--- config.mk ---
export PLATFORM = asap7
export DESIGN_NAME = layer1_buf_ctrl
export DESIGN_NICKNAME = d
export VERILOG_FILES = /design/src/rtl/layer1_buf_ctrl.sv
export SDC_FILE = /design/constraint.sdc
export NUM_CORES = 1
export LEC_CHECK = 0
export BUFFER_PORTS_ARGS = -buffer_cell BUFx3_ASAP7_75t_R
export CELL_PAD_IN_SITES_DETAIL_PLACEMENT = 1
export CELL_PAD_IN_SITES_GLOBAL_PLACEMENT = 2
export CORE_ASPECT_RATIO = 0.5
export CORE_MARGIN = 1.2
export CORE_UTILIZATION = 30
export CORNER = BC
export DETAILED_ROUTE_END_ITERATION = 6
export PLACE_DENSITY = 0.87
export SLEW_MARGIN = 0
export SYNTH_ARGS = -nofsm -noshare
export SYNTH_HDL_FRONTEND = slang
export SYNTH_SLANG_ARGS = --single-unit
export TNS_END_PERCENT = 20
--- constraint.sdc ---
# times in ps, capacitances in fF
create_clock -name CK -period 250 [get_ports CK]
set_clock_uncertainty 20 [all_clocks]
set_input_delay 0 -clock CK [delete_from_list [all_inputs] [get_ports CK]]
set_output_delay 0 -clock CK [all_outputs]
set_load 0.5 [all_outputs]
--- src/rtl/layer1_buf_ctrl.sv ---
// Access controller for the layer1 dual-port SRAM: sequential port A writer, in-order port B reader.
// Optional stall counters are compiled in when LAYER1_BUF_PERF_EN is defined.
module layer1_buf_ctrl #(
   parameter int DEPTH = 912,
   parameter int AW    = 10,
   parameter int DW    = 128
) (
   input  logic          CK,
   input  logic          RSTN,
   input  logic          clear,
   input  logic          wr_valid,
   output logic          wr_ready,
   input  logic [DW-1:0] wr_data,
   output logic [AW-1:0] wr_count,
   output logic          full,
   input  logic          rq_valid,
   output logic          rq_ready,
   input  logic [AW-1:0] rq_addr,
   output logic          rd_valid,
   input  logic          rd_ready,
   output logic [DW-1:0] rd_data,
   output logic          sram_OEA,
   output logic          sram_OEB,
   output logic          sram_WEAN,
   output logic          sram_WEBN,
   output logic [AW-1:0] sram_A,
   output logic [AW-1:0] sram_B,
   output logic [DW-1:0] sram_DIA,
   output logic [DW-1:0] sram_DIB,
   input  logic [DW-1:0] sram_DOB
`ifdef LAYER1_BUF_PERF_EN
   ,
   output logic [31:0]   perf_wr_stall,
   output logic [31:0]   perf_rd_stall
`endif
);

   localparam logic [AW-1:0] DEPTH_W = AW'(DEPTH);

   typedef enum logic [1:0] {ST_IDLE, ST_FILL, ST_FULL} state_t;

   state_t        state_reg, state_next;
   logic [AW-1:0] wr_count_reg, wr_count_next;
   logic          wr_hs;
   logic          last_word;

   logic          inflight_valid_reg;
   logic          inflight_oor_reg;
   logic [1:0]    occ_reg;
   logic          rd_ptr_reg;
   logic          wr_ptr_reg;
   logic [DW-1:0] fifo_mem [0:1];

   logic          rq_in_range;
   logic          rq_oor;
   logic [2:0]    outstanding;
   logic          rq_hs;
   logic          rd_hs;
   logic          push;
   logic          pop;
   logic [DW-1:0] inflight_data;
   logic [DW-1:0] head_data;

   assign wr_count  = wr_count_reg;
   assign full      = (wr_count_reg == DEPTH_W);
   assign last_word = (wr_count_reg == DEPTH_W - AW'(1));

   assign sram_OEA  = 1'b0;
   assign sram_WEBN = 1'b1;
   assign sram_DIB  = '0;

   // Write-side FSM; the FULL state is what closes the write stream.
   always_comb begin
      state_next    = state_reg;
      wr_ready      = !clear && (state_reg != ST_FULL);
      wr_hs         = wr_valid && wr_ready;
      wr_count_next = wr_count_reg;
      sram_WEAN     = 1'b1;
      sram_A        = '0;
      sram_DIA      = '0;

      if (wr_hs) begin
         sram_WEAN     = 1'b0;
         sram_A        = wr_count_reg;
         sram_DIA      = wr_data;
         wr_count_next = wr_count_reg + AW'(1);
      end

      case (state_reg)
         ST_IDLE: if (wr_hs) state_next = last_word ? ST_FULL : ST_FILL;
         ST_FILL: if (wr_hs && last_word) state_next = ST_FULL;
         ST_FULL: state_next = ST_FULL;
         default: state_next = ST_IDLE;
      endcase

      if (clear) begin
         state_next    = ST_IDLE;
         wr_count_next = '0;
      end
   end

   // Only addresses already written are readable, so port B never meets port A's current address.
   always_comb begin
      rq_in_range   = (rq_addr < wr_count_reg);
      rq_oor        = (rq_addr >= DEPTH_W);
      outstanding   = {1'b0, occ_reg} + {2'b00, inflight_valid_reg};
      rq_ready      = !clear && (rq_in_range || rq_oor) && (outstanding < 3'd2);
      rq_hs         = rq_valid && rq_ready;
      sram_OEB      = rq_hs && !rq_oor;
      sram_B        = sram_OEB ? rq_addr : '0;

      inflight_data = inflight_oor_reg ? '0 : sram_DOB;
      head_data     = (occ_reg != 2'd0) ? fifo_mem[rd_ptr_reg] : inflight_data;
      rd_valid      = !clear && ((occ_reg != 2'd0) || inflight_valid_reg);
      rd_data       = rd_valid ? head_data : '0;
      rd_hs         = rd_valid && rd_ready;
      pop           = rd_hs && (occ_reg != 2'd0);
      // A returning word bypasses the FIFO only when the FIFO is empty and the consumer takes it now.
      push          = inflight_valid_reg && !((occ_reg == 2'd0) && rd_hs);
   end

   always_ff @(posedge CK) begin
      if (!RSTN) begin
         state_reg          <= ST_IDLE;
         wr_count_reg       <= '0;
         inflight_valid_reg <= 1'b0;
         inflight_oor_reg   <= 1'b0;
         occ_reg            <= 2'd0;
         rd_ptr_reg         <= 1'b0;
         wr_ptr_reg         <= 1'b0;
      end else begin
         state_reg    <= state_next;
         wr_count_reg <= wr_count_next;
         if (clear) begin
            inflight_valid_reg <= 1'b0;
            inflight_oor_reg   <= 1'b0;
            occ_reg            <= 2'd0;
            rd_ptr_reg         <= 1'b0;
            wr_ptr_reg         <= 1'b0;
         end else begin
            inflight_valid_reg <= rq_hs;
            inflight_oor_reg   <= rq_hs && rq_oor;
            if (push) wr_ptr_reg <= !wr_ptr_reg;
            if (pop)  rd_ptr_reg <= !rd_ptr_reg;
            case ({push, pop})
               2'b10:   occ_reg <= occ_reg + 2'd1;
               2'b01:   occ_reg <= occ_reg - 2'd1;
               default: occ_reg <= occ_reg;
            endcase
         end
      end
   end

   always_ff @(posedge CK) begin
      if (push) fifo_mem[wr_ptr_reg] <= inflight_data;
   end

`ifdef LAYER1_BUF_PERF_EN
   always_ff @(posedge CK) begin
      if (!RSTN || clear) begin
         perf_wr_stall <= '0;
         perf_rd_stall <= '0;
      end else begin
         if (wr_valid && !wr_ready && (perf_wr_stall != '1)) perf_wr_stall <= perf_wr_stall + 32'd1;
         if (rq_valid && !rq_ready && (perf_rd_stall != '1)) perf_rd_stall <= perf_rd_stall + 32'd1;
      end
   end
`endif

endmodule
**Word level (Yosys, flattened, before mapping)**

Memories as Yosys holds them, arrays and structs flattened. A register that Yosys moved wholly into a read port is not among the register bits.
Index checks and enable logic that the tools add are counted.

- $lt $le $gt $ge: 3
- Multiplexer cells: 16
- Eq/ne operators: 9
- Reduce and logical (&&, ||, !) cells: 26
- Bitwise gates (word level): 1
- Add/sub/neg operators: 4

Operators by type and width:

| cell | count |
|---|---|
| 128-bit 2-to-1 mux | 4 |
| 10-bit == test, second input constant | 2 |
| 10-bit 2-to-1 mux | 2 |
| 1-bit logical AND | 13 |
| 10-bit by 1-bit adder with 10-bit output, second input constant | 1 |
| 10-bit greater-or-equal comparator, second input constant | 1 |
| 10-bit < comparator | 1 |
| 2-bit 2-to-1 mux | 3 |
| 2-bit != test, second input constant | 3 |
| 2-bit case mux with 3 select lines | 1 |
| 1-bit zero test | 5 |
| 1-bit 2-to-1 mux | 5 |
| 2-bit by 1-bit == test with 1-bit output, second input constant | 2 |
| 2-bit == test, second input constant | 2 |
| 2-bit zero test | 2 |
| 2-bit case mux with 2 select lines | 1 |
| 2-bit nonzero test | 2 |
| 2-bit by 1-bit adder with 3-bit output | 1 |
| 3-bit by 2-bit < comparator with 1-bit output, second input constant | 1 |
| 2-bit by 1-bit adder with 2-bit output, second input constant | 1 |
| 1-bit logical OR | 2 |
| 2-bit AND reduction | 1 |
| 2-bit OR reduction | 1 |
| 2-bit by 1-bit subtractor with 2-bit output, second input constant | 1 |
| 1-bit NOT | 1 |

- Input bits: 272
- Memory bits (writable): 256
- Output and inout port bits: 422
- Memories: 1
- Word-level logic and storage cells: 67
- Flip-flop bits (word level): 18

Memory list:

| memory | words | bits a word | rd ports | clocked after memory_dff | wr ports | line | source |
|---|---|---|---|---|---|---|---|
| fifo_mem | 2 | 128 | 1 | 1 | 1 | 52 | `logic [DW-1:0] fifo_mem [0:1];` |

**Logic depth before layout (Yosys ltp)**

Gate-level depths: netlist of the first run.

- Depth after elaboration: 9
- Depth in mapped cells: 8
- Mapped depth without buffers: 6

**Least setup slack after synthesis of the first run**

Ideal clock, no wire load.

- Path kind: reg2reg
- From: register wr_count_reg[1] (netlist: wr_count[1])
- To: register wr_count_reg[9] (netlist: wr_count[9])
- Buffers on the path: 0
- Data required time: 215.1 ps
- Stages on the path, launching flop included: 6
- Clock period less this slack: 211.4 ps
- Path slack: 38.6 ps
- Arrival: 176.5 ps
- Setup time: 14.9 ps
- Cells stage by stage: DFFHQNx1 -> OR4x2 -> OR3x1 -> OR5x1 -> XNOR2x1 -> AND2x4

- Cells in the longest elaborated chain, start to end: 1

RTL lines:

| element | line | source |
|---|---|---|
| from (decl) | 43 | `logic [AW-1:0] wr_count_reg, wr_count_next;` |
| from (signal assigned) | 133 | `wr_count_reg <= wr_count_next;` |
| 10-bit by 1-bit adder with 10-bit output | 86 | `wr_count_next = wr_count_reg + AW'(1);` |

No other way between the ends.
A chain may end at the register's enable or synchronous reset.

==> flow_metrics.env, run 1 <==
export IMPL_status="complete, but fails checks"
export IMPL_violations="negative hold slack, negative setup slack"
export IMPL_fin_ws_ps=-38.8
export IMPL_powerDensity_nw_per_um2=11500
export IMPL_layout_nets=3779
export IMPL_numPortBuffers=563
export IMPL_timing_hold_ws_ps=-0.747
export IMPL_die_h_um=22.2
export IMPL_synth_distinct_cells=40
export IMPL_gp_congestion=0.570
export IMPL_cts_made_buffers=15
export IMPL_critPathBufInv=3
export IMPL_firstDrtPassIters=4
export IMPL_gr_total_overflow=0
export IMPL_io_pins=694
export IMPL_crit_chain="BUFx6f > BUFx12f > OA211x2 > OA21x2 > BUFx3"
export IMPL_rsz0062_at_grt="yes"
export IMPL_largest_reg_flops=256
export IMPL_stdcell_area_um2=363
export IMPL_synth_avg_cell_area_um2=0.110
export IMPL_path_class="flip-flop to output port"
export IMPL_area_delta_synth_final_pct=53.6
export IMPL_clk_pin_slew_worst_paths_ps=32
export IMPL_antenna_cells=0
export IMPL_crit_family="compound AO/OA/AOI/OAI gates"
export IMPL_drt_iter0_drc=504
export IMPL_p_leak_uw=0.288
export IMPL_syn_cell_area_um2=236
export IMPL_drt_wl_total_mm=10.1
export IMPL_via_per_inst=6.90
export IMPL_grt_start_max_net_pins=79
export IMPL_period_share=1.16
export IMPL_drive_gt1_frac=0.578
export IMPL_cts_tree="done"
export IMPL_ys_seq_area_frac=0.340
export IMPL_tightest_slew_ps=105
export IMPL_ir_worst_vdd_v=0.00655
export IMPL_hp_class="primary input to flip-flop"
export IMPL_die_area_um2=936
export IMPL_grt_pass1_wl_mm=12.8
export IMPL_endpoint_kind="output port"
export IMPL_post_drt_wl_per_cell_um=2.75
export IMPL_hpwl_mm=5.64
export IMPL_core_area_um2=771
export IMPL_crit_slowest_cell="DFFHQNx3"
export IMPL_track_usage=0.106
export IMPL_fillers=5552
export IMPL_ys_flop_type="DFFHQNx1"
export IMPL_finalCriticalPeriod_ps=289
export IMPL_clk_latency_ps=68
export IMPL_slew_violations=0
export IMPL_rows=72
export IMPL_hold_violations=2
export IMPL_synth_seq_cells=275
export IMPL_critPathRequiredTime_ps=230
export IMPL_synthArstFlopShare=0
export IMPL_detail_route_antenna_nets=0
export IMPL_clk_path_buf_depth=3
export IMPL_dpl_cell_area_um2=281
export IMPL_maxCapViolations=0
export IMPL_cts_sinks=275
export IMPL_syn_inst=2141
export IMPL_cp_start_kind="flip-flop"
export IMPL_die_width_um=42.1
export IMPL_ys_warn_count=1
export IMPL_start_util=0.307
export IMPL_max_stage_delay_ps=53
export IMPL_drc=0
export IMPL_htree_levels=1
export IMPL_finalSetupTns_ps=-2923
export IMPL_cp_arrival_ps=269
export IMPL_grt_pass1_vias=23300
export IMPL_crit_path_max_fanout=43
export IMPL_max_freq_mhz=3460
export IMPL_place_ws_ps=28.4
export IMPL_slew_headroom=0.672
export IMPL_clock_root_buffer="BUFx8"
export IMPL_setup_viol=185
export IMPL_vias=25500
-- cell usage after synthesis, drive strengths merged (2+ instances only) --
master | count | area [µm²]
OA21 | 131 | 13.4
BUF | 323 | 24.5
AO21 | 260 | 22.7
OAI21 | 4 | 0.467
XNOR2 | 4 | 0.671
OR3 | 5 | 0.496
DFFHQN | 275 | 80.2
OR4 | 6 | 0.656
AND2 | 160 | 14.6
OA211 | 134 | 15.6
AND3 | 395 | 34.6
OA22 | 2 | 0.292
OR2 | 4 | 0.350
NOR2 | 3 | 0.379
INV | 274 | 12.0
AND5 | 3 | 0.350
AND4 | 3 | 0.306
AO22 | 4 | 0.525
XOR2 | 4 | 0.642
NAND2 | 138 | 12.1
-- through the flow --
| stage | cells | util | power, µW |
|---|---|---|---|
| floorplan | 2269 | - | 2370 |
| global placement | 2765 | 0.365 | 2570 |
| detailed placement | 2765 | 0.365 | 2580 |
| CTS | 3393 | 0.436 | 4010 |
| global route | 3696 | 0.471 | 4240 |
| finish | 3696 | 0.471 | 4160 |
-- kinds of logic (layout without fill, tap and decap cells) --
family / Yosys count / in the layout / share of synthesized area
simple gates: 719 / 719 / 0.271
compound gates: 540 / 540 / 0.229
other cells: 2 / 130 / 0.000370
flops: 275 / 275 / 0.340
buf+inv: 597 / 1843 / 0.155
xor+xnor: 8 / 8 / 0.00556
-- worst register-to-register path: stages (launching register included) --
cell and delay (ps):
DFFHQNx1 44, BUFx3 16, AND2x4 19, AO31x2 27
NOR2x2 33, BUFx4f 32, AND3x1 25, AO21x1 16
BUFx2 15
-- where the power goes --
part / internal (µW) / total (µW) / leakage [µW] / switching, µW
Clock: 646 / 1290 / 0.00595 / 645
Sequential: 1850 / 1940 / 0.0455 / 91.2
Combinational: 586 / 920 / 0.237 / 333
-- area by class of cell --
| class | instances | area [µm²] | share of cell area |
|---|---|---|---|
| clock inverters | 6 | 0.787 | 0.00217 |
| inverters | 274 | 12.0 | 0.0331 |
| repair buffers | 1544 | 133 | 0.367 |
| multi-input cells | 1267 | 120 | 0.331 |
| clock buffers | 19 | 5.51 | 0.0152 |
| flip-flops and latches | 275 | 80.4 | 0.221 |
| well taps | 181 | 5.28 | 0.0145 |
| tie cells | 130 | 5.69 | 0.0157 |
-- metal layers --
| metal | track usage | wire, µm | up-vias |
|---|---|---|---|
| M1 | - | - | 9547 |
| M4 | 0.0394 | 1120 | 616 |
| M3 | 0.239 | 5360 | 1924 |
| M7 | 0 | 6 | - |
| M2 | 0.193 | 2930 | 13400 |
| M6 | 0 | 2 | 2 |
| M5 | 0.0428 | 723 | 6 |
-- worst paths after layout --
| path | from | endpoint | slack (ps) | depth (start not counted) |
|---|---|---|---|---|
| hold / removal | RSTN | wr_count[1] | -0.7 | 7 |
| setup reg to reg | occ_reg[0] | fifo_mem[0][88] | -2 | 8 |
| setup / recovery | flip-flop | rd_data[47] | -39 | 5 |
| hold reg to reg | fifo_mem[1][27] | fifo_mem[1][27] | 25 | 2 |
-- repair_timing --
action | 4_1_cts | 5_1_grt
gates cloned | 12 | 17
hold buffers | 566 | 273
setup buffers | 25 | 16
pin swaps | 15 | 30
endpoints found under the setup margin | 217 | 280
hold endpoints to repair | 275 | 113
gates resized for setup | 82 | 74
-- cell usage in the layout, fill, tap and decap left out, types with 5 or more instances in the layout --
cell and n:
OA21x2 131, BUFx12f 30, AO21x1 260, INVx1 272, TIELOx1 129, NAND2x1 137
BUFx4f 7, DFFHQNx1 266, AND2x4 18, BUFx16f 16, INVx3 5, BUFx2 839
BUFx3 611, AND3x1 395, AND2x2 142, OA211x2 134, BUFx6f 43, DFFHQNx2 7
Power figures use the tool's default switching activity.
==> run 2, diff against run 1 <==
--- a/config.mk
+++ b/config.mk
@@ -14,6 +14,7 @@
 export CORNER = BC
 export DETAILED_ROUTE_END_ITERATION = 6
 export PLACE_DENSITY = 0.87
+export SKIP_LAST_GASP = 1
 export SLEW_MARGIN = 0
 export SYNTH_ARGS = -nofsm -noshare
 export SYNTH_HDL_FRONTEND = slang
==> run 2 against run 1 <==
  * The flow finishes with violations (negative setup slack)
  * Register-to-register slack got worse by 2 ps
  * Non-clock buffer count shrank 9
  * Worst setup slack improved by 2.2 ps
  * Flip-flop and latch count unchanged
  * Wire length decreased by 3.2%
  * Sequential share of layout area is 0.22 points higher
  * Cell area down 0.99%
  * First-iteration DRC count shrank 4.6%
  * Sequential power about the same
  * Critical endpoint unchanged
  * Power fell by 0.35%
  * Core utilization shrank 0.47 points
  * Worst hold slack better by 5.0 ps
==> flow_metrics.env, run 2 (synthesized netlist as in run 1, its figures left out) <==
export IMPL_gr_total_overflow=0
export IMPL_finalSetupTns_ps=-2747
export IMPL_htree_levels=1
export IMPL_max_stage_delay_ps=53
export IMPL_numPortBuffers=563
export IMPL_tightest_slew_ps=104
export IMPL_gp_congestion=0.570
export IMPL_clock_root_buffer="BUFx8"
export IMPL_rows=72
export IMPL_p_leak_uw=0.281
export IMPL_p_sw_uw=1060
export IMPL_stdcell_area_um2=359
export IMPL_cp_start_kind="flip-flop"
export IMPL_area_delta_synth_final_pct=52.1
export IMPL_powerDensity_nw_per_um2=11500
export IMPL_ir_worst_vdd_v=0.00622
export IMPL_p_comb_frac=0.220
export IMPL_p_int_uw=3080
export IMPL_via_per_inst=6.90
export IMPL_max_freq_mhz=3490
export IMPL_vias=25400
export IMPL_violations="negative setup slack"
export IMPL_start_util=0.307
export IMPL_endpoint_kind="output port"
export IMPL_setup_viol=205
export IMPL_firstDrtPassIters=4
export IMPL_cts_made_buffers=15
export IMPL_grt_start_max_net_pins=79
export IMPL_critPathRequiredTime_ps=230
export IMPL_crit_chain="BUFx6f > BUFx12f > OA211x2 > OA21x2 > BUFx3"
export IMPL_path_class="flip-flop to output port"
export IMPL_largest_reg_flops=256
export IMPL_drt_iter0_drc=481
export IMPL_final_cell_mix="839 x BUFx2, 625 x BUFx3, 395 x AND3x1, 272 x INVx1, 266 x DFFHQNx1"
export IMPL_finalCriticalPeriod_ps=287
export IMPL_maxCapViolations=0
export IMPL_clk_pin_slew_worst_paths_ps=15
export IMPL_die_width_um=42.1
export IMPL_cts_sinks=275
export IMPL_antenna_cells=0
export IMPL_die_area_um2=936
export IMPL_fillers=5543
export IMPL_detail_route_antenna_nets=0
export IMPL_hold_violations=0
export IMPL_rsz0062_at_grt="yes"
export IMPL_core_area_um2=771
export IMPL_track_usage=0.106
export IMPL_post_drt_wl_per_cell_um=2.66
export IMPL_pwr_share_seq=0.470
export IMPL_clock_power_share=0.311
export IMPL_clk_path_buf_depth=3
export IMPL_swShare=0.255
export IMPL_mostFrequentLayoutCell="BUFx2"
export IMPL_dp_cells=2765
export IMPL_layout_nets=3770
export IMPL_crit_path_max_fanout=43
export IMPL_hpwl_mm=5.64
export IMPL_drive_gt1_frac=0.576
export IMPL_crit_slowest_cell="DFFHQNx3"
export IMPL_drc=0
export IMPL_fin_ws_ps=-36.6
export IMPL_fin_cells=3687
export IMPL_dpl_cell_area_um2=281
export IMPL_final_util=0.466
export IMPL_hp_class="primary input to flip-flop"
export IMPL_cts_tree="done"
export IMPL_grt_pass1_vias=23400
export IMPL_clk_latency_ps=66
export IMPL_cp_arrival_ps=267
export IMPL_io_pins=694
export IMPL_status="complete, but fails checks"
export IMPL_drt_wl_total_mm=9.82
export IMPL_period_share=1.15
export IMPL_grt_pass1_wl_mm=12.8
export IMPL_die_h_um=22.2
export IMPL_slew_headroom=0.676
export IMPL_slew_violations=0
run 2: cell types whose count changed in the layout (fill, tap and decap cells not counted):
cell	before	now
BUFx10	2	3
AND2x4	18	17
BUFx3	611	625
BUFx12f	30	16
BUFx6f	43	36
BUFx8	4	5
BUFx4	4	3
AND2x2	142	143
BUFx4f	7	4
run 2: worst paths after layout:
path	slack, ps	cells after the start	start	end
worst min-delay path	4	8	sram_DOB[9]	fifo_mem[0][9]
worst min register to register	25	2	fifo_mem[1][25]	fifo_mem[1][25]
worst max register to register	-3	8	occ_reg[0]	fifo_mem[0][80]
worst max-delay path	-37	5	flip-flop	rd_data[47]
run 2: area by class of cell:
class / instances / area (µm²) / area share
Multi-Input combinational cell: 1267 / 120 / 0.334
Inverter: 274 / 12.0 / 0.0335
Clock inverter: 6 / 0.787 / 0.00219
Sequential cell: 275 / 80.4 / 0.224
Timing Repair Buffer: 1535 / 130 / 0.361
Clock buffer: 19 / 5.51 / 0.0153
Tie cell: 130 / 5.69 / 0.0158
Tap cell: 181 / 5.28 / 0.0147
run 2: what timing repair did:
item                                   in CTS  in global routing
hold buffers                              566                273
endpoints found under the hold margin     275                111
setup buffers                              25                 16
gates cloned                               12                  8
setup endpoints to repair                 217                280
pin swaps                                  13                 15
resized for setup                          74                 28
run 2: routing by layer:
layer | global-route usage | share of wire | wire (µm)
M7 | 0 | 0 | 0
M6 | 0 | 0 | 0
M5 | 0.0439 | 0.077 | 754
M4 | 0.0395 | 0.11 | 1130
M3 | 0.238 | 0.52 | 5140
M2 | 0.193 | 0.29 | 2800
run 2: metrics by stage:
stage	power (µW)	hold WS [ps]	setup WS, ps
after floorplan	2370	-20.5	38.6
after global placement	2570	-6.96	30.0
after detailed placement	2580	-7.32	28.4
after CTS	4010	-65.2	-22.0
after global routing	4230	1.47	-38.7
final	4140	4.23	-36.6
run 2: worst max-delay path, delay by kind of cell (launching register included):
family | cells | cell delay (ps)
AO/OA/AOI/OAI | 2 | 59
buffers and inverters | 3 | 52
flip-flops | 1 | 53
run 2: power by group through the flow:
| stage | logic [µW] | clock network [µW] | registers [µW] |
|---|---|---|---|
| after floorplan | 384 | 0 | 1990 |
| after global placement | 575 | 0 | 2000 |
| after detailed placement | 580 | 0 | 2000 |
| after CTS | 780 | 1280 | 1940 |
| after global routing | 948 | 1330 | 1950 |
| final | 909 | 1290 | 1940 |
==> run 3, diff against run 2 <==
==> constraint.sdc (replaced) <==
# times in ps, capacitances in fF
create_clock -name CK -period 250 [get_ports CK]
set_clock_uncertainty 20 [all_clocks]
set_input_delay 50 -clock CK [delete_from_list [all_inputs] [get_ports CK]]
set_output_delay 50 -clock CK [all_outputs]
set_load 0.5 [all_outputs]
==> run 3 against run 2 <==
  * The run still ends with negative setup slack unresolved
  * Power decreased by 5.1%
  * Cell area shrank 6.7%
  * Flip-flop and latch count stayed put
  * Sequential power about the same
  * Non-clock buffer count is 493 lower
  * Core utilization shrank 3.1 points
  * Critical path type unchanged
==> flow_metrics.env, run 3 (synthesized netlist as in run 1, its figures left out) <==
export IMPL_fillers=5188
export IMPL_maxCapViolations=0
export IMPL_min_from="sram_DOB[16]"
export IMPL_drc=0
export IMPL_clk_path_buf_depth=3
export IMPL_endpoint_kind="output port"
export IMPL_max_stage_delay_ps=54
export IMPL_cts_tree="done"
export IMPL_core_area_um2=771
export IMPL_clk_pin_slew_worst_paths_ps=14
export IMPL_largest_reg_flops=256
export IMPL_swShare=0.251
export IMPL_min_to="fifo_mem[0][16]"
export IMPL_stdcell_area_um2=335
export IMPL_start_util=0.307
export IMPL_max_freq_mhz=3110
export IMPL_p_int_uw=2940
export IMPL_p_leak_uw=0.289
export IMPL_drt_wl_total_mm=8.70
export IMPL_grt_start_max_net_pins=49
export IMPL_final_cell_mix="644 x BUFx3, 395 x AND3x1, 272 x INVx1, 272 x DFFHQNx1, 265 x BUFx2"
export IMPL_cp_arrival_ps=251
export IMPL_rsz0062_at_grt="yes"
export IMPL_die_h_um=22.2
export IMPL_cts_made_buffers=16
export IMPL_numPortBuffers=563
export IMPL_vias=22500
export IMPL_hpwl_mm=5.86
export IMPL_path_class="flip-flop to output port"
export IMPL_crit_family="buffers and inverters"
export IMPL_die_width_um=42.1
export IMPL_gp_congestion=0.582
export IMPL_p_sw_uw=987
export IMPL_ir_worst_vdd_v=0.00563
export IMPL_p_comb_frac=0.180
export IMPL_r2r_end="fifo_mem[1][13]"
export IMPL_grt_pass1_vias=22000
export IMPL_rows=72
export IMPL_crit_path_max_fanout=8
export IMPL_firstDrtPassIters=4
export IMPL_clock_root_buffer="BUFx8"
export IMPL_pwr_share_seq=0.497
export IMPL_worst_r2r_cell_count=10
export IMPL_slew_headroom=0.732
export IMPL_area_delta_synth_final_pct=41.9
export IMPL_htree_levels=1
export IMPL_antenna_cells=0
export IMPL_timing_hold_ws_ps=3.27
export IMPL_cp_start_kind="flip-flop"
export IMPL_crit_slowest_cell="DFFHQNx3"
export IMPL_io_pins=694
export IMPL_drive_gt1_frac=0.514
export IMPL_tightest_slew_ps=85.8
export IMPL_fin_ws_ps=-71.2
export IMPL_detail_route_antenna_nets=0
export IMPL_slew_violations=0
export IMPL_mostFrequentLayoutCell="BUFx3"
export IMPL_powerDensity_nw_per_um2=11700
export IMPL_reg2reg_slack_ps=-42
export IMPL_clock_power_share=0.323
export IMPL_layout_nets=3280
export IMPL_grt_pass1_wl_mm=12.6
export IMPL_hold_violations=0
export IMPL_status="complete, but fails checks"
export IMPL_finalCriticalPeriod_ps=321
export IMPL_critPathRequiredTime_ps=180
export IMPL_drt_iter0_drc=402
export IMPL_period_share=1.28
export IMPL_r2r_start="occ_reg[1]"
export IMPL_track_usage=0.106
export IMPL_critPathBufInv=4
export IMPL_clk_latency_ps=66
export IMPL_cts_sinks=275
export IMPL_die_area_um2=936
export IMPL_violations="negative setup slack"
export IMPL_hp_class="primary input to flip-flop"
export IMPL_dpl_cell_area_um2=288
export IMPL_via_per_inst=7.02
export IMPL_post_drt_wl_per_cell_um=2.72
export IMPL_hold_depth=4
export IMPL_setup_viol=538
export IMPL_crit_chain="BUFx6f > BUFx12f > BUFx4 > NAND2x1 > OA211x2 > OA21x2 > BUFx3"
export IMPL_gr_total_overflow=0
==> run 3: timing repair <==
action	CTS	global route
pin swaps	86	90
endpoints found under the hold margin	259	0
setup endpoints to repair	281	539
resized for setup	109	60
setup buffers	26	12
hold buffers	262	0
gates cloned	41	15
==> run 3: worst reg2reg max path, delay by kind of cell, from the launching register on <==
family	cells	stage delay (ps)
compound gates	2	36
simple gates	3	59
flops	1	48
buf+inv	5	122
==> run 3: cell type report <==
| type | instances | area [µm²] | share of cell area |
|---|---|---|---|
| clock buffer | 24 | 5.74 | 0.0171 |
| clock inverter | 3 | 0.802 | 0.00239 |
| inverter | 274 | 12.0 | 0.0359 |
| multi-input combinational | 1269 | 122 | 0.363 |
| sequential | 275 | 80.3 | 0.240 |
| tap | 181 | 5.28 | 0.0158 |
| tie | 130 | 5.69 | 0.0170 |
| timing repair buffer | 1042 | 104 | 0.309 |
==> run 3: layer usage <==
| metal | GRT usage | share of wire | wire length [µm] | vias to the layer above |
|---|---|---|---|---|
| M1 | - | - | - | 8551 |
| M2 | 0.201 | 0.32 | 2810 | 11800 |
| M3 | 0.230 | 0.50 | 4350 | 1522 |
| M4 | 0.0424 | 0.11 | 945 | 545 |
| M5 | 0.0404 | 0.068 | 591 | 0 |
| M6 | 0 | 0 | 0 | 0 |
| M7 | 0 | 0 | 0 | - |
==> run 3: through the flow <==
step / power [µW] / cells / setup slack (ps) / setup TNS (ps) / util
finish: 3930 / 3198 / -71.2 / -20423 / 0.435
global placement: 2580 / 2822 / -21.5 / -263 / 0.374
detailed placement: 2590 / 2822 / -22.2 / -281 / 0.374
CTS: 3920 / 3178 / -73.2 / -20076 / 0.428
global route: 4020 / 3198 / -82.4 / -25699 / 0.435
floorplan: 2370 / 2269 / 1.78 / 0 / -
==> run 3: worst max-delay path by stage <==
stage                        to  slack [ps]   startpoint  cells after the start
floorplan             sram_B[0]           2  wr_count[7]                      6
global placement      sram_B[1]         -22   rq_addr[6]                      8
detailed placement    sram_B[5]         -22   rq_addr[6]                      8
CTS                   sram_B[5]         -73  wr_count[4]                      7
global route         rd_data[6]         -82   occ_reg[0]                      8
finish              rd_data[72]         -71    flip-flop                      7
==> run 3: power by group through the flow <==
| stage | Clock (µW) | Sequential (µW) | Combinational, µW |
|---|---|---|---|
| floorplan | 0 | 1990 | 384 |
| global placement | 0 | 2000 | 587 |
| detailed placement | 0 | 2000 | 592 |
| CTS | 1280 | 1950 | 697 |
| global route | 1320 | 1960 | 743 |
| finish | 1270 | 1950 | 707 |
